<file path="config.mk">
export PLATFORM = asap7
export DESIGN_NAME = clock_reset_seq
export DESIGN_NICKNAME = d
export VERILOG_FILES = /design/src/rtl/clock_reset_seq.sv
export SDC_FILE = /design/constraint.sdc
export NUM_CORES = 1
export LEC_CHECK = 0
export BUFFER_PORTS_ARGS = -buffer_cell BUFx2_ASAP7_75t_R
export CORE_ASPECT_RATIO = 0.7
export CORE_MARGIN = 1
export CORE_UTILIZATION = 40
export CORNER = WC
export DETAILED_ROUTE_END_ITERATION = 12
export HOLD_SLACK_MARGIN = 5.0
export PLACE_DENSITY_LB_ADDON = 0.1
export SLEW_MARGIN = 0
export SYNTH_ARGS = -nofsm -noshare
export SYNTH_HDL_FRONTEND = slang
export SYNTH_SLANG_ARGS = --single-unit
</file>
<file path="constraint.sdc">
# times in ps, capacitances in fF
create_clock -name clk -period 2010 [get_ports clk]
set_clock_uncertainty 20 [all_clocks]
set_input_delay 201 -clock clk [delete_from_list [all_inputs] [get_ports clk]]
set_output_delay 201 -clock clk [all_outputs]
set_load 2 [all_outputs]
</file>
<file path="src/rtl/clock_reset_seq.sv">
`default_nettype none
// ============================================================================
//  Module      : clock_reset_seq
//  Description : Generates a divided clock (clk_out) with a programmable
//                half-period and NUM_CH reset outputs. After a start request
//                the channels are released one after another, following a
//                programmable hold. An optional bounded run follows, and the
//                sequence ends on a count or a stop request.
//                Optional feature macro: CLOCK_RESET_SEQ_CH_CLK_EN adds the
//                per-channel gated clock output clk_ch.
//  Revision    : 1.0 - initial release
// ============================================================================
module clock_reset_seq #(
  parameter int   NUM_CH       = 4,
  parameter int   CNT_W        = 16,
  parameter int   STAGGER      = 1,
  parameter logic ACTIVE_RESET = 1'b0
) (
  input  logic              clk,
  input  logic              reset,
  input  logic              start,
  input  logic              stop,
  input  logic [CNT_W-1:0]  reset_hold,
  input  logic [CNT_W-1:0]  half_period,
  input  logic [CNT_W-1:0]  count,
  output logic              clk_out,
  output logic              tick,
  output logic [NUM_CH-1:0] rst_out,
  output logic              busy,
  output logic              done
`ifdef CLOCK_RESET_SEQ_CH_CLK_EN
  ,
  output logic [NUM_CH-1:0] clk_ch
`endif
);

  // Release thresholds carry 4 extra bits so reset_hold + k*STAGGER never wraps.
  localparam int c_rw = CNT_W + 4;

  typedef enum logic [1:0] {
    S_IDLE = 2'd0,
    S_HOLD = 2'd1,
    S_RUN  = 2'd2,
    S_DONE = 2'd3
  } state_t;

  state_t            r_state;
  logic [CNT_W-1:0]  r_hold;
  logic [CNT_W-1:0]  r_hp;
  logic [CNT_W-1:0]  r_count;
  logic [CNT_W-1:0]  r_div_cnt;
  logic [CNT_W-1:0]  r_tcnt;
  logic [c_rw-1:0]   r_pcnt;

  logic [c_rw-1:0]   w_rel_at  [NUM_CH];   // thresholds from latched config
  logic [c_rw-1:0]   w_rel_new [NUM_CH];   // thresholds from incoming config
  logic [CNT_W-1:0]  w_hp_m1;
  logic              w_busy_st;
  logic              w_start_ok;
  logic              w_toggle_pt;
  logic              w_stop_hit;
  logic              w_do_toggle;
  logic [c_rw-1:0]   w_pcnt_nxt;
  logic [NUM_CH-1:0] w_released;
  logic [NUM_CH-1:0] w_rel_nxt;
  logic              w_clk_nxt;

  for (genvar k = 0; k < NUM_CH; k++) begin : g_rel
    assign w_rel_at[k]  = {4'd0, r_hold}     + c_rw'(k * STAGGER);
    assign w_rel_new[k] = {4'd0, reset_hold} + c_rw'(k * STAGGER);
  end

  // A half_period of 0 behaves exactly like 1.
  assign w_hp_m1     = (r_hp == '0) ? '0 : r_hp - 1'b1;
  assign w_busy_st   = (r_state == S_HOLD) || (r_state == S_RUN);
  assign w_start_ok  = start && ((r_state == S_IDLE) || (r_state == S_DONE));
  assign w_toggle_pt = w_busy_st && (r_div_cnt == w_hp_m1);
  // stop only acts in RUN; the release sequence in HOLD always completes.
  assign w_stop_hit  = (r_state == S_RUN) && stop && w_toggle_pt;
  assign w_do_toggle = w_toggle_pt && !w_stop_hit;
  assign w_pcnt_nxt  = r_pcnt + 1'b1;
  assign w_released  = rst_out ^ {NUM_CH{ACTIVE_RESET}};

  // Next clk_out level and next per-channel release state, shared by the
  // FSM and the optional gated clocks so both see the same edge.
  always_comb begin
    w_clk_nxt = clk_out;
    w_rel_nxt = w_released;
    if (reset) begin
      w_clk_nxt = 1'b0;
      w_rel_nxt = '0;
    end else if (w_start_ok) begin
      w_clk_nxt = 1'b0;
      // Channels with a zero threshold release on the sequence-entry edge.
      for (int k = 0; k < NUM_CH; k++) begin
        w_rel_nxt[k] = (w_rel_new[k] == '0);
      end
    end else if (w_do_toggle) begin
      w_clk_nxt = ~clk_out;
      // Full periods are counted on falling toggles; release happens on the
      // edge where the period count reaches each channel's threshold.
      if ((r_state == S_HOLD) && clk_out) begin
        for (int k = 0; k < NUM_CH; k++) begin
          if (w_pcnt_nxt == w_rel_at[k]) begin
            w_rel_nxt[k] = 1'b1;
          end
        end
      end
    end
  end

  // Sequencer FSM: config latch, divider, period/toggle counters, outputs.
  always_ff @(posedge clk) begin
    if (reset) begin
      r_state   <= S_IDLE;
      r_hold    <= '0;
      r_hp      <= '0;
      r_count   <= '0;
      r_div_cnt <= '0;
      r_tcnt    <= '0;
      r_pcnt    <= '0;
      clk_out   <= 1'b0;
      tick      <= 1'b0;
      rst_out   <= {NUM_CH{ACTIVE_RESET}};
      busy      <= 1'b0;
      done      <= 1'b0;
    end else begin
      tick    <= 1'b0;
      clk_out <= w_clk_nxt;
      rst_out <= w_rel_nxt ^ {NUM_CH{ACTIVE_RESET}};
      case (r_state)
        S_IDLE, S_DONE: begin
          if (start) begin
            r_hold    <= reset_hold;
            r_hp      <= half_period;
            r_count   <= count;
            r_div_cnt <= '0;
            r_pcnt    <= '0;
            r_tcnt    <= '0;
            busy      <= 1'b1;
            done      <= 1'b0;
            // When even the last channel has a zero threshold, every channel
            // releases on entry and the run starts immediately.
            r_state   <= (w_rel_new[NUM_CH-1] == '0) ? S_RUN : S_HOLD;
          end
        end
        S_HOLD: begin
          if (w_toggle_pt) begin
            r_div_cnt <= '0;
            tick      <= 1'b1;
            if (clk_out) begin
              r_pcnt <= w_pcnt_nxt;
            end
            if (w_rel_nxt[NUM_CH-1]) begin
              r_state <= S_RUN;
              r_tcnt  <= '0;
            end
          end else begin
            r_div_cnt <= r_div_cnt + 1'b1;
          end
        end
        S_RUN: begin
          if (w_toggle_pt) begin
            r_div_cnt <= '0;
            if (stop) begin
              // Stop wins over everything at a toggle point: no toggle.
              r_state <= S_DONE;
              busy    <= 1'b0;
              done    <= 1'b1;
            end else begin
              tick   <= 1'b1;
              r_tcnt <= r_tcnt + 1'b1;
              if ((r_count != '0) && ((r_tcnt + 1'b1) == r_count)) begin
                r_state <= S_DONE;
                busy    <= 1'b0;
                done    <= 1'b1;
              end
            end
          end else begin
            r_div_cnt <= r_div_cnt + 1'b1;
          end
        end
        default: r_state <= S_IDLE;
      endcase
    end
  end

`ifdef CLOCK_RESET_SEQ_CH_CLK_EN
  // Per-channel gated clocks: follow the next clk_out once a channel is released.
  always_ff @(posedge clk) begin
    if (reset) begin
      clk_ch <= '0;
    end else begin
      clk_ch <= w_rel_nxt & {NUM_CH{w_clk_nxt}};
    end
  end
`endif

endmodule
`default_nettype wire
</file>
==> results of run 1 <==
[layout by cell type, fill, tap and decap left out, drive strengths merged]
cell     instances
OA222            1
OR3             65
OR2             51
AO22             5
OA33             3
AO32            13
AND5            23
OA21            33
AO222            1
AOI211           8
AOI21           17
AOI22            9
XNOR2           65
NAND3            4
NAND2           74
AND3            52
AO33             2
NOR2            53
OAI21           24
AO31             2
BUF             75
AO221            3
OA31             3
AND2            30
OA211           61
INV             82
CKINVDC          1
DFFHQN         110
OR4             21
XOR2            24
OR5             15
AO21            55
NOR3             5
AND4            37
[routing by layer]
layer	wire length, um	share of wire (%)	vias to the layer above	GRT usage, %
M1	-	-	3653	-
M7	0	0	-	0
M5	47	1.6	0	1.42
M6	0	0	0	0
M4	233	8.0	62	2.84
M2	1450	50	5180	24.9
M3	1170	40	422	14.0
[registers in the layout, summed over array words and instances, names as in the netlist]
register,count
r_hold,16
r_tcnt,16
r_div_cnt,16
r_count,16
clk_out,1
busy,1
r_state,2
tick,1
done,1
r_pcnt,20
rst_out,4
r_hp,16
[through the flow]
stage	area (um^2)	hold WS [ps]	instances
after floorplan	128	79.3	1068
after CTS	129	86.5	1137
after detailed placement	126	84.9	1121
final	129	85.8	1137
after global routing	129	94.1	1137
after global placement	126	85.7	1121
[cells by family after synthesis]
| group | share of synthesized area [%] |
|---|---|
| XOR/XNOR | 11.2 |
| flip-flops | 25.1 |
| AO/OA/AOI/OAI | 21.6 |
| AND/OR/NAND/NOR | 31.8 |
| buffers and inverters | 10.5 |
[layout make-up]
cell class / instances / area, um^2 / share of cell area, %
repair buffers: 64 / 4.68 / 3.64
clock inverters: 5 / 0.773 / 0.601
clock buffers: 11 / 1.85 / 1.44
flip-flops and latches: 110 / 32.1 / 24.9
well taps: 110 / 3.21 / 2.49
inverters: 78 / 3.46 / 2.69
multi-input cells: 759 / 82.5 / 64.2
[critical path: cells and delay by family (launching register included)]
kind	cells	cell delay (ps)
simple gates	6	526
flops	1	127
compound gates	4	253
[worst paths after layout]
path | start | endpoint | slack, ps | depth (start not counted)
worst max-delay path | r_hp[5] | r_pcnt[10] | 1057 | 10
worst min-delay path | done | done | 86 | 2
worst max register to register | r_hp[5] | r_pcnt[10] | 1057 | 10
worst min register to register | done | done | 86 | 2
[where the power goes]
part / switching, W / internal, W
clock: 0.0000197 / 0.0000155
combinational: 0.0000694 / 0.0000720
sequential: 0.0000147 / 0.0000654
total: 0.000104 / 0.000153
==> reports/qor.log, run 1 <==
[synthesis] cells after synthesis 1068
[floorplanning] number of I/O pins 60
[pwr] total power after layout 0.000258 W
[run] number of maximum-capacitance constraint violations 0
[route] average via count per standard cell 8.19
[synthesis] Seq cells post-synth 110
[worst_setup_path] ordered cell list for the critical path AND3x1, AND4x2, AOI21x1, AO32x1, OR5x1, OR5x1, AOI22x1, AND4x2, AO21x1, AND2x2
[cts] Clock H-tree levels 3
[finish] count of fill cells added during filler insertion 1601
[place] minimum setup slack after placement 1059 ps
[synthesis] part of the Yosys area used for sequential elements 25.1%
[global_routing] largest net degree at the start of global routing 50
[sta] slew of the pin with the lowest slew margin 233 ps
[synthesis] warnings from Yosys 1
[sta] worst setup slack after layout 1057 ps
[worst_setup_path] critical path fanouts, max 15
[cts] source-to-sink clock delay at the later pin of the worst-skew pair 86 ps
[finish] share of final-layout standard cells stronger than drive strength 1 35.8%
[synthesis] average size of a mapped cell 0.120 um^2
[finish] Post-layout nets 1074
[cts] clock tree from TritonCTS done
[synthesis] most used standard cells in the synthesized netlist DFFHQNx1_ASAP7_75t_R, BUFx2_ASAP7_75t_R, INVx1_ASAP7_75t_R, NAND2x1_ASAP7_75t_R
[floorplanning] die height 17.0 um
[place] DP Wirelength 2190 um
[floorplanning] placeable core area 317 um^2
[floorplanning] number of placement rows 55
[sta] post-route clock period utilization 47.4%
[synthesis] count leader, synth DFFHQNx1_ASAP7_75t_R
[route] number of remaining DRC errors 0
[place] quantity of I/O buffers inserted on ports 59
[synthesis] Synth top area share 25.1%
[sta] number of failing hold endpoints at the final stage 0
[route] average detailed-routed wire length per instance 2.55 um
[route] antenna violation net count after detailed routing 0
[floorplanning] horizontal die dimension 23.4 um
[global_routing] All-Layer GR Usage 8.79%
[cts] setup fix buffers added after clock tree synthesis 0
[synthesis] fraction of registers with async set/reset 0%
[worst_setup_path] CP Class reg -> reg
[route] drt initial violations 245
[route] First-pass DRT Iterations 3
[cts] number of buffers on the longest clock path 2
[sta] maximum operating frequency 1050 MHz
[sta] setup repair after global routing missed its margin no
[global_routing] GRT overflow 0
[worst_setup_path] Worst path slowest cell DFFHQNx1_ASAP7_75t_R
[floorplanning] starting utilization of the core area 40.4%
[worst_setup_path] worst path arrival time 999 ps
[worst_setup_path] nature of the critical path startpoint register
[route] via total after detailed routing 9317
[synthesis] Cell Area, Synth 128 um^2
[cts] Post-CTS Resized 0
[floorplanning] floorplan die area 397 um^2
[route] DRT Wirelength 2900 um
[synthesis] number of distinct library cells after synthesis 43
[pwr] worst voltage drop across the vdd grid 671 uV
[finish] Finished Core Util 40.6%
[worst_hold_path] worst min path class reg -> reg
[synthesis] number of nets in the synthesized netlist 1120
[finish] antenna fix cells 0
[cts] cell at the root of the clock tree BUFx8_ASAP7_75t_R
[cts] hold-fix buffer count after cts 0
[finish] synth-to-layout area growth 0.433%
[sta] number of pins with negative max-slew slack in the final report 0
[cts] clock sink count 110
[synthesis] post-synth top area cell DFFHQNx1_ASAP7_75t_R
[worst_setup_path] kind of end point of the critical path register
[cts] clock buffer count from CTS 9
[sta] relative max-transition margin 27.1%
[global_routing] vias in the first global route 8143
[sta] fin crit period 953 ps
[pwr] leakage power total 1560 nW
[worst_setup_path] biggest cell delay along the critical path 127 ps
[cts] clock transition time at the flip-flop clock pins of the worst setup and hold paths 32 ps
[synthesis] leading register cell type out of synthesis DFFHQNx1_ASAP7_75t_R
[sta] sum of negative setup slack 0 ps
[synthesis] top cells by area in the synthesized netlist DFFHQNx1_ASAP7_75t_R, XNOR2x2_ASAP7_75t_R, BUFx2_ASAP7_75t_R
[run_status] status finished clean
[worst_setup_path] required time at the worst-slack endpoint 2055 ps
[place] Final GP Congestion 0.565
[sta] number of setup violations in the final report 0
[pwr] P per Cell Area 2010 mW/mm^2
[global_routing] global-route wire length before repair 4440 um
(Power assumes the default switching activity.)
==> inputs of run 2 (changes only) <==
==> constraint.sdc (replaced) <==
# times in ps, capacitances in fF
create_clock -name clk -period 800 [get_ports clk]
set_clock_uncertainty 20 [all_clocks]
set_input_delay 80 -clock clk [delete_from_list [all_inputs] [get_ports clk]]
set_output_delay 80 -clock clk [all_outputs]
set_load 2 [all_outputs]
==> reports/qor.log, run 2 (synthesis results as in run 1) <==
[sta] slew of the pin with the lowest slew margin 207 ps [was 233 ps]
[worst_setup_path] most frequent cell on the critical path OR5x1_ASAP7_75t_R
[finish] multi-input gate area in the final layout 82.5 um^2 [unchanged]
[floorplanning] placeable core area 317 um^2 [unchanged]
[route] First-pass DRT Iterations 4 [was 3]
[finish] area of all placed cells without fillers 133 um^2 [was 129 um^2]
[pwr] worst voltage drop across the vdd grid 1800 uV [was 671 uV]
[finish] largest register by flop count r_pcnt [unchanged]
[floorplanning] number of I/O pins 60 [unchanged]
[sta] maximum operating frequency 1280 MHz [was 1050 MHz]
[worst_setup_path] Worst path slowest cell DFFHQNx1_ASAP7_75t_R [unchanged]
[worst_setup_path] family with the most delay on the worst path simple AND/OR/NAND/NOR gates [unchanged]
[finish] commonest cells after routing, fill and taps aside BUFx2_ASAP7_75t_R, DFFHQNx1_ASAP7_75t_R, INVx1_ASAP7_75t_R [was DFFHQNx1_ASAP7_75t_R, INVx1_ASAP7_75t_R, NAND2x1_ASAP7_75t_R]
[cts] number of buffers on the longest clock path 2 [unchanged]
[worst_setup_path] path depth of the worst reg2reg path 12 [was 10]
[worst_setup_path] critical path capture point r_pcnt[16] [was r_pcnt[10]]
[floorplanning] die height 17.0 um [unchanged]
[route] antenna violation net count after detailed routing 0 [unchanged]
[cts] clock transition time at the flip-flop clock pins of the worst setup and hold paths 33 ps [was 32 ps]
[finish] leading cell type in the layout, fill and taps excluded BUFx2_ASAP7_75t_R [was DFFHQNx1_ASAP7_75t_R]
[pwr] P per Cell Area 5040 mW/mm^2 [was 2010 mW/mm^2]
[floorplanning] floorplan die area 397 um^2 [unchanged]
[sta] relative max-transition margin 35.3% [was 27.1%]
[global_routing] vias in the first global route 8386 [was 8143]
[worst_setup_path] setup slack of the worst register-to-register path 16 ps [was 1057 ps]
[route] DRT Wirelength 2990 um [was 2900 um]
[worst_setup_path] kind of end point of the critical path register [unchanged]
[route] average detailed-routed wire length per instance 2.51 um [was 2.55 um]
[pwr] clock share of power 14.1% [was 13.7%]
[place] quantity of I/O buffers inserted on ports 59 [unchanged]
[cts] Clock H-tree levels 3 [unchanged]
[route] drt initial violations 196 [was 245]
[worst_setup_path] CP Class reg -> reg [unchanged]
[pwr] share of total power in sequential cells 27.9% [was 31.1%]
[run_status] status finished clean [unchanged]
[finish] antenna fix cells 0 [unchanged]
[worst_setup_path] worst path arrival time 828 ps [was 999 ps]
[finish] non-filler instance count after layout 1191 [was 1137]
[cts] cell at the root of the clock tree BUFx8_ASAP7_75t_R [unchanged]
[worst_setup_path] critical path fanouts, max 8 [was 15]
[sta] number of failing hold endpoints at the final stage 0 [unchanged]
[global_routing] All-Layer GR Usage 9.04% [was 8.79%]
[floorplanning] horizontal die dimension 23.4 um [unchanged]
[sta] fin crit period 784 ps [was 953 ps]
[worst_setup_path] biggest cell delay along the critical path 98 ps [was 127 ps]
[pwr] leakage power total 1640 nW [was 1560 nW]
[worst_setup_path] Worst Setup SP r_hp[3] [was r_hp[5]]
[place] DP Wirelength 2300 um [was 2190 um]
[worst_hold_path] worst min path class in -> reg [was reg -> reg]
[pwr] fraction of power consumed by combinational cells 58.0% [was 55.2%]
[pwr] switch share 39.6% [was 40.2%]
[finish] max FFs per register 20 [unchanged]
[worst_setup_path] Reg2Reg Capture Point r_pcnt[16] [was r_pcnt[10]]
[finish] Finished Core Util 41.9% [was 40.6%]
[sta] worst setup slack after layout 15.7 ps [was 1057 ps]
[route] M3 wire length 1220 um [was 1170 um]
[worst_setup_path] ordered cell list for the critical path AND4x2, BUFx3, XOR2x2, OR3x1, AO22x1, OR5x1, OR5x1, AOI22x1, BUFx2, AND3x1, AO21x1, AND2x2 [was AND3x1, AND4x2, AOI21x1, AO32x1, OR5x1, OR5x1, AOI22x1, AND4x2, AO21x1, AND2x2]
[worst_setup_path] required time at the worst-slack endpoint 844 ps [was 2055 ps]
[run] number of maximum-capacitance constraint violations 0 [unchanged]
[cts] source-to-sink clock delay at the later pin of the worst-skew pair 84 ps [was 86 ps]
[sta] sum of negative setup slack 0 ps [unchanged]
[sta] number of pins with negative max-slew slack in the final report 0 [unchanged]
[pwr] switching power summed over all nets 0.000265 W [was 0.000104 W]
[finish] combined flip-flop and latch cell area 32.1 um^2 [unchanged]
[cts] clock tree from TritonCTS done [unchanged]
[route] number of remaining DRC errors 0 [unchanged]
[route] average via count per standard cell 8.06 [was 8.19]
[sta] post-route clock period utilization 98.0% [was 47.4%]
[cts] clock buffer count from CTS 9 [unchanged]
[worst_setup_path] worst reg2reg startpoint r_hp[3] [was r_hp[5]]
[floorplanning] number of placement rows 55 [unchanged]
[cts] clock sink count 110 [unchanged]
[route] total routed wire length on the M2 layer 1520 um [was 1450 um]
[finish] share of final-layout standard cells stronger than drive strength 1 39.0% [was 35.8%]
[sta] number of setup violations in the final report 0 [unchanged]
[pwr] Power Internal 0.000403 W [was 0.000153 W]
[cts] hold-fix buffer count after cts 0 [unchanged]
[global_routing] global-route wire length before repair 4550 um [was 4440 um]
[finish] synth-to-layout area growth 3.75% [was 0.433%]
[finish] Post-layout nets 1128 [was 1074]
[global_routing] GRT overflow 0 [unchanged]
[global_routing] largest net degree at the start of global routing 50 [unchanged]
[finish] count of fill cells added during filler insertion 1679 [was 1601]
[place] placed instance area 130 um^2 [was 126 um^2]
[route] via total after detailed routing 9595 [was 9317]
[worst_setup_path] total stage count of the critical path 12 [was 10]
[floorplanning] starting utilization of the core area 40.4% [unchanged]
[place] minimum setup slack after placement 11.0 ps [was 1059 ps]
[route] M4 layer wire length in the routed design 203 um [was 233 um]
[worst_setup_path] nature of the critical path startpoint register [unchanged]
[worst_setup_path] Critical path buffers and inverters 2 [was 0]
[place] Final GP Congestion 0.574 [was 0.565]
[place] cell count after placement 1173 [was 1121]
[run 2: cell types whose count changed in the layout (fill, tap and decap cells not counted), sizes merged]
cell,delta
BUF,+55
INV,-1
[run 2: worst register-to-register path: cells and delay by family (launching register included)]
family	cells	stage delay, ps
xor+xnor	1	51
buf+inv	2	96
simple gates	6	362
compound gates	3	137
flops	1	98
[run 2: stage by stage]
step	hold WS, ps	power (W)
floorplan	79.3	0.000550
global placement	85.9	0.000579
detailed placement	88.5	0.000577
CTS	17.9	0.000670
global route	15.5	0.000695
finish	22.0	0.000669
[run 2: per-layer routing]
metal  vias to the layer above  part of all wire [%]  track usage [%]
M1                        3761                     -                -
M5                           0                   1.5             1.27
M3                         431                    41             14.8
M2                        5343                    51             25.9
M7                           -                     0                0
M6                           0                     0                0
M4                          60                   6.8             2.32
[run 2: worst min path at each step]
stage,startpoint,to,cells past startpoint
2_1_floorplan,done,done,2
3_3_place_gp,done,done,2
3_5_place_dp,done,done,2
4_1_cts,half_period[3],r_hp[3],2
5_1_grt,half_period[2],r_hp[2],2
6_report,half_period[2],r_hp[2],2
[run 2: cell type report]
cell class,instances,area share [%]
Inverter,78,2.60
Clock buffer,12,1.66
Multi-Input combinational cell,759,62.1
Sequential cell,110,24.2
Timing Repair Buffer,118,6.55
Clock inverter,4,0.483
Tap cell,110,2.42
[run 2: power by group through the flow]
stage                     logic, W  registers, W  clock network [W]
after detailed placement  0.000386      0.000192                  0
after global routing      0.000408      0.000188          0.0000998
final                     0.000388      0.000186          0.0000942
after CTS                 0.000387      0.000187          0.0000965
after floorplan           0.000362      0.000188                  0
after global placement    0.000387      0.000192                  0
[run 2: what timing repair did]
| item | CTS | global route |
|---|---|---|
| setup endpoints to repair | 0 | 4 |
| setup buffers | 0 | 2 |
| resized for setup | 0 | 1 |
==> inputs of run 3 (changes only) <==
--- a/config.mk
+++ b/config.mk
@@ -11,8 +11,9 @@
 export CORE_UTILIZATION = 40
 export CORNER = WC
 export DETAILED_ROUTE_END_ITERATION = 12
-export HOLD_SLACK_MARGIN = 5.0
-export PLACE_DENSITY_LB_ADDON = 0.1
+export HOLD_SLACK_MARGIN = 2.0
+export PLACE_DENSITY_LB_ADDON = 0.12
+export SKIP_CTS_REPAIR_TIMING = 1
 export SLEW_MARGIN = 0
 export SYNTH_ARGS = -nofsm -noshare
 export SYNTH_HDL_FRONTEND = slang
==> reports/qor.log, run 3 (synthesis results as in run 1) <==
[sta] number of failing hold endpoints at the final stage 0 [unchanged]
[worst_hold_path] end of the worst hold path r_hp[14] [was r_hp[2]]
[finish] area of all placed cells without fillers 134 um^2 [was 133 um^2]
[cts] Clock H-tree levels 3 [unchanged]
[cts] source-to-sink clock delay at the later pin of the worst-skew pair 87 ps [was 84 ps]
[cts] clock transition time at the flip-flop clock pins of the worst setup and hold paths 34 ps [was 33 ps]
[cts] clock buffer count from CTS 9 [unchanged]
[worst_setup_path] nature of the critical path startpoint register [unchanged]
[floorplanning] floorplan die area 397 um^2 [unchanged]
[cts] cell at the root of the clock tree BUFx8_ASAP7_75t_R [unchanged]
[sta] post-route clock period utilization 96.5% [was 98.0%]
[run_status] status finished clean [unchanged]
[global_routing] largest net degree at the start of global routing 57 [was 50]
[finish] largest register by flop count r_pcnt [unchanged]
[route] antenna violation net count after detailed routing 0 [unchanged]
[floorplanning] number of I/O pins 60 [unchanged]
[finish] max FFs per register 20 [unchanged]
[floorplanning] number of placement rows 55 [unchanged]
[run] number of maximum-capacitance constraint violations 0 [unchanged]
[route] via total after detailed routing 9749 [was 9595]
[finish] commonest cells after routing, fill and taps aside BUFx2_ASAP7_75t_R, DFFHQNx1_ASAP7_75t_R, INVx1_ASAP7_75t_R [unchanged]
[worst_setup_path] worst path arrival time 817 ps [was 828 ps]
[pwr] worst voltage drop across the vdd grid 1790 uV [was 1800 uV]
[floorplanning] die height 17.0 um [unchanged]
[route] average via count per standard cell 8.15 [was 8.06]
[sta] slew of the pin with the lowest slew margin 208 ps [was 207 ps]
[pwr] leakage power total 1660 nW [was 1640 nW]
[global_routing] All-Layer GR Usage 9.15% [was 9.04%]
[global_routing] vias in the first global route 8456 [was 8386]
[floorplanning] horizontal die dimension 23.4 um [unchanged]
[place] DP Wirelength 2320 um [was 2300 um]
[sta] number of pins with negative max-slew slack in the final report 0 [unchanged]
[global_routing] GRT overflow 0 [unchanged]
[sta] sum of negative setup slack 0 ps [unchanged]
[place] minimum setup slack after placement 6.72 ps [was 11.0 ps]
[route] DRT Wirelength 3000 um [was 2990 um]
[place] Final GP Congestion 0.579 [was 0.574]
[sta] fin crit period 772 ps [was 784 ps]
[worst_hold_path] hold depth 2 [unchanged]
[pwr] P per Cell Area 5060 mW/mm^2 [was 5040 mW/mm^2]
[worst_setup_path] Reg2Reg Capture Point r_state[1] [was r_pcnt[16]]
[place] quantity of I/O buffers inserted on ports 59 [unchanged]
[place] placed instance area 130 um^2 [about the same]
[worst_setup_path] worst reg2reg startpoint r_hp[3] [unchanged]
[cts] clock sink count 110 [unchanged]
[finish] Post-layout nets 1133 [was 1128]
[cts] number of buffers on the longest clock path 2 [unchanged]
[finish] synth-to-layout area growth 4.62% [was 3.75%]
[sta] maximum operating frequency 1290 MHz [was 1280 MHz]
[floorplanning] starting utilization of the core area 40.4% [unchanged]
[worst_setup_path] kind of end point of the critical path register [unchanged]
[finish] Finished Core Util 42.3% [was 41.9%]
[sta] setup repair after global routing missed its margin no
[route] average detailed-routed wire length per instance 2.51 um [about the same]
[route] First-pass DRT Iterations 7 [was 4]
[route] drt initial violations 248 [was 196]
[cts] clock tree from TritonCTS done [unchanged]
[finish] antenna fix cells 0 [unchanged]
[sta] relative max-transition margin 35.2% [was 35.3%]
[worst_hold_path] worst min path class in -> reg [unchanged]
[worst_setup_path] required time at the worst-slack endpoint 845 ps [was 844 ps]
[floorplanning] placeable core area 317 um^2 [unchanged]
[worst_hold_path] Hold Path Origin half_period[14] [was half_period[2]]
[sta] number of setup violations in the final report 0 [unchanged]
[route] number of remaining DRC errors 0 [unchanged]
[finish] leading cell type in the layout, fill and taps excluded BUFx2_ASAP7_75t_R [unchanged]
[worst_setup_path] setup slack of the worst register-to-register path 28 ps [was 16 ps]
[finish] share of final-layout standard cells stronger than drive strength 1 39.3% [was 39.0%]
[worst_setup_path] critical path fanouts, max 11 [was 8]
[global_routing] global-route wire length before repair 4590 um [was 4550 um]
[worst_setup_path] path depth of the worst reg2reg path 12 [unchanged]
[worst_setup_path] CP Class reg -> reg [unchanged]
[sta] worst setup slack after layout 27.7 ps [was 15.7 ps]
-- run 3: metrics by stage --
step | instances | hold slack [ps] | total power, W
after floorplan | 1068 | 79.3 | 0.000550
after global placement | 1177 | 86.0 | 0.000579
after detailed placement | 1177 | 86.5 | 0.000577
after CTS | 1193 | 16.7 | 0.000677
after global routing | 1196 | 12.2 | 0.000705
final | 1196 | 19.9 | 0.000678
-- run 3: how the worst max path moves through the flow --
stage,from,end,slack (ps),depth (start not counted)
3_3_place_gp,r_hp[2],r_state[1],15,12
2_1_floorplan,r_hp[5],r_pcnt[17],22,14
4_1_cts,r_hp[2],r_state[1],3,12
5_1_grt,r_hp[3],r_state[1],2,12
3_5_place_dp,r_hp[2],r_state[1],7,12
6_report,r_hp[3],r_state[1],28,12
-- run 3: layer usage --
metal / track usage [%] / routed length, um / vias up
M1: - / - / 3771
M2: 25.7 / 1470 / 5426
M3: 15.1 / 1230 / 488
M4: 2.66 / 260 / 64
M5: 1.38 / 46 / 0
M6: 0 / 0 / 0
M7: 0 / 0 / -
-- run 3: worst max-delay path, stage by stage (launching register included) --
cell and delay [ps]:
DFFHQNx1_ASAP7_75t_R 93, AND4x2_ASAP7_75t_R 69, BUFx3_ASAP7_75t_R 45, XOR2x2_ASAP7_75t_R 51
OR3x1_ASAP7_75t_R 60, AO22x1_ASAP7_75t_R 47, OR5x1_ASAP7_75t_R 69, OR5x1_ASAP7_75t_R 94
BUFx2_ASAP7_75t_R 56, AND2x4_ASAP7_75t_R 46, OR2x2_ASAP7_75t_R 44, NAND2x1_ASAP7_75t_R 17
AND3x1_ASAP7_75t_R 39
-- run 3: power breakdown --
| group | leakage (nW) | total (W) | switching, W | internal (W) |
|---|---|---|---|---|
| Combinational | 1310 | 0.000391 | 0.000193 | 0.000196 |
| Sequential | 290 | 0.000187 | 0.0000222 | 0.000164 |
| Clock | 55.4 | 0.000100 | 0.0000520 | 0.0000483 |
| Total | 1660 | 0.000678 | 0.000268 | 0.000408 |
-- run 3: layout make-up --
class                           count  area [um^2]
Fill cell                        1609          183
Multi-Input combinational cell    759         82.6
Sequential cell                   110         32.1
Timing Repair Buffer              123         9.20
Inverter                           78         3.46
Tap cell                          110         3.21
Clock buffer                       11         2.22
Clock inverter                      5         1.20
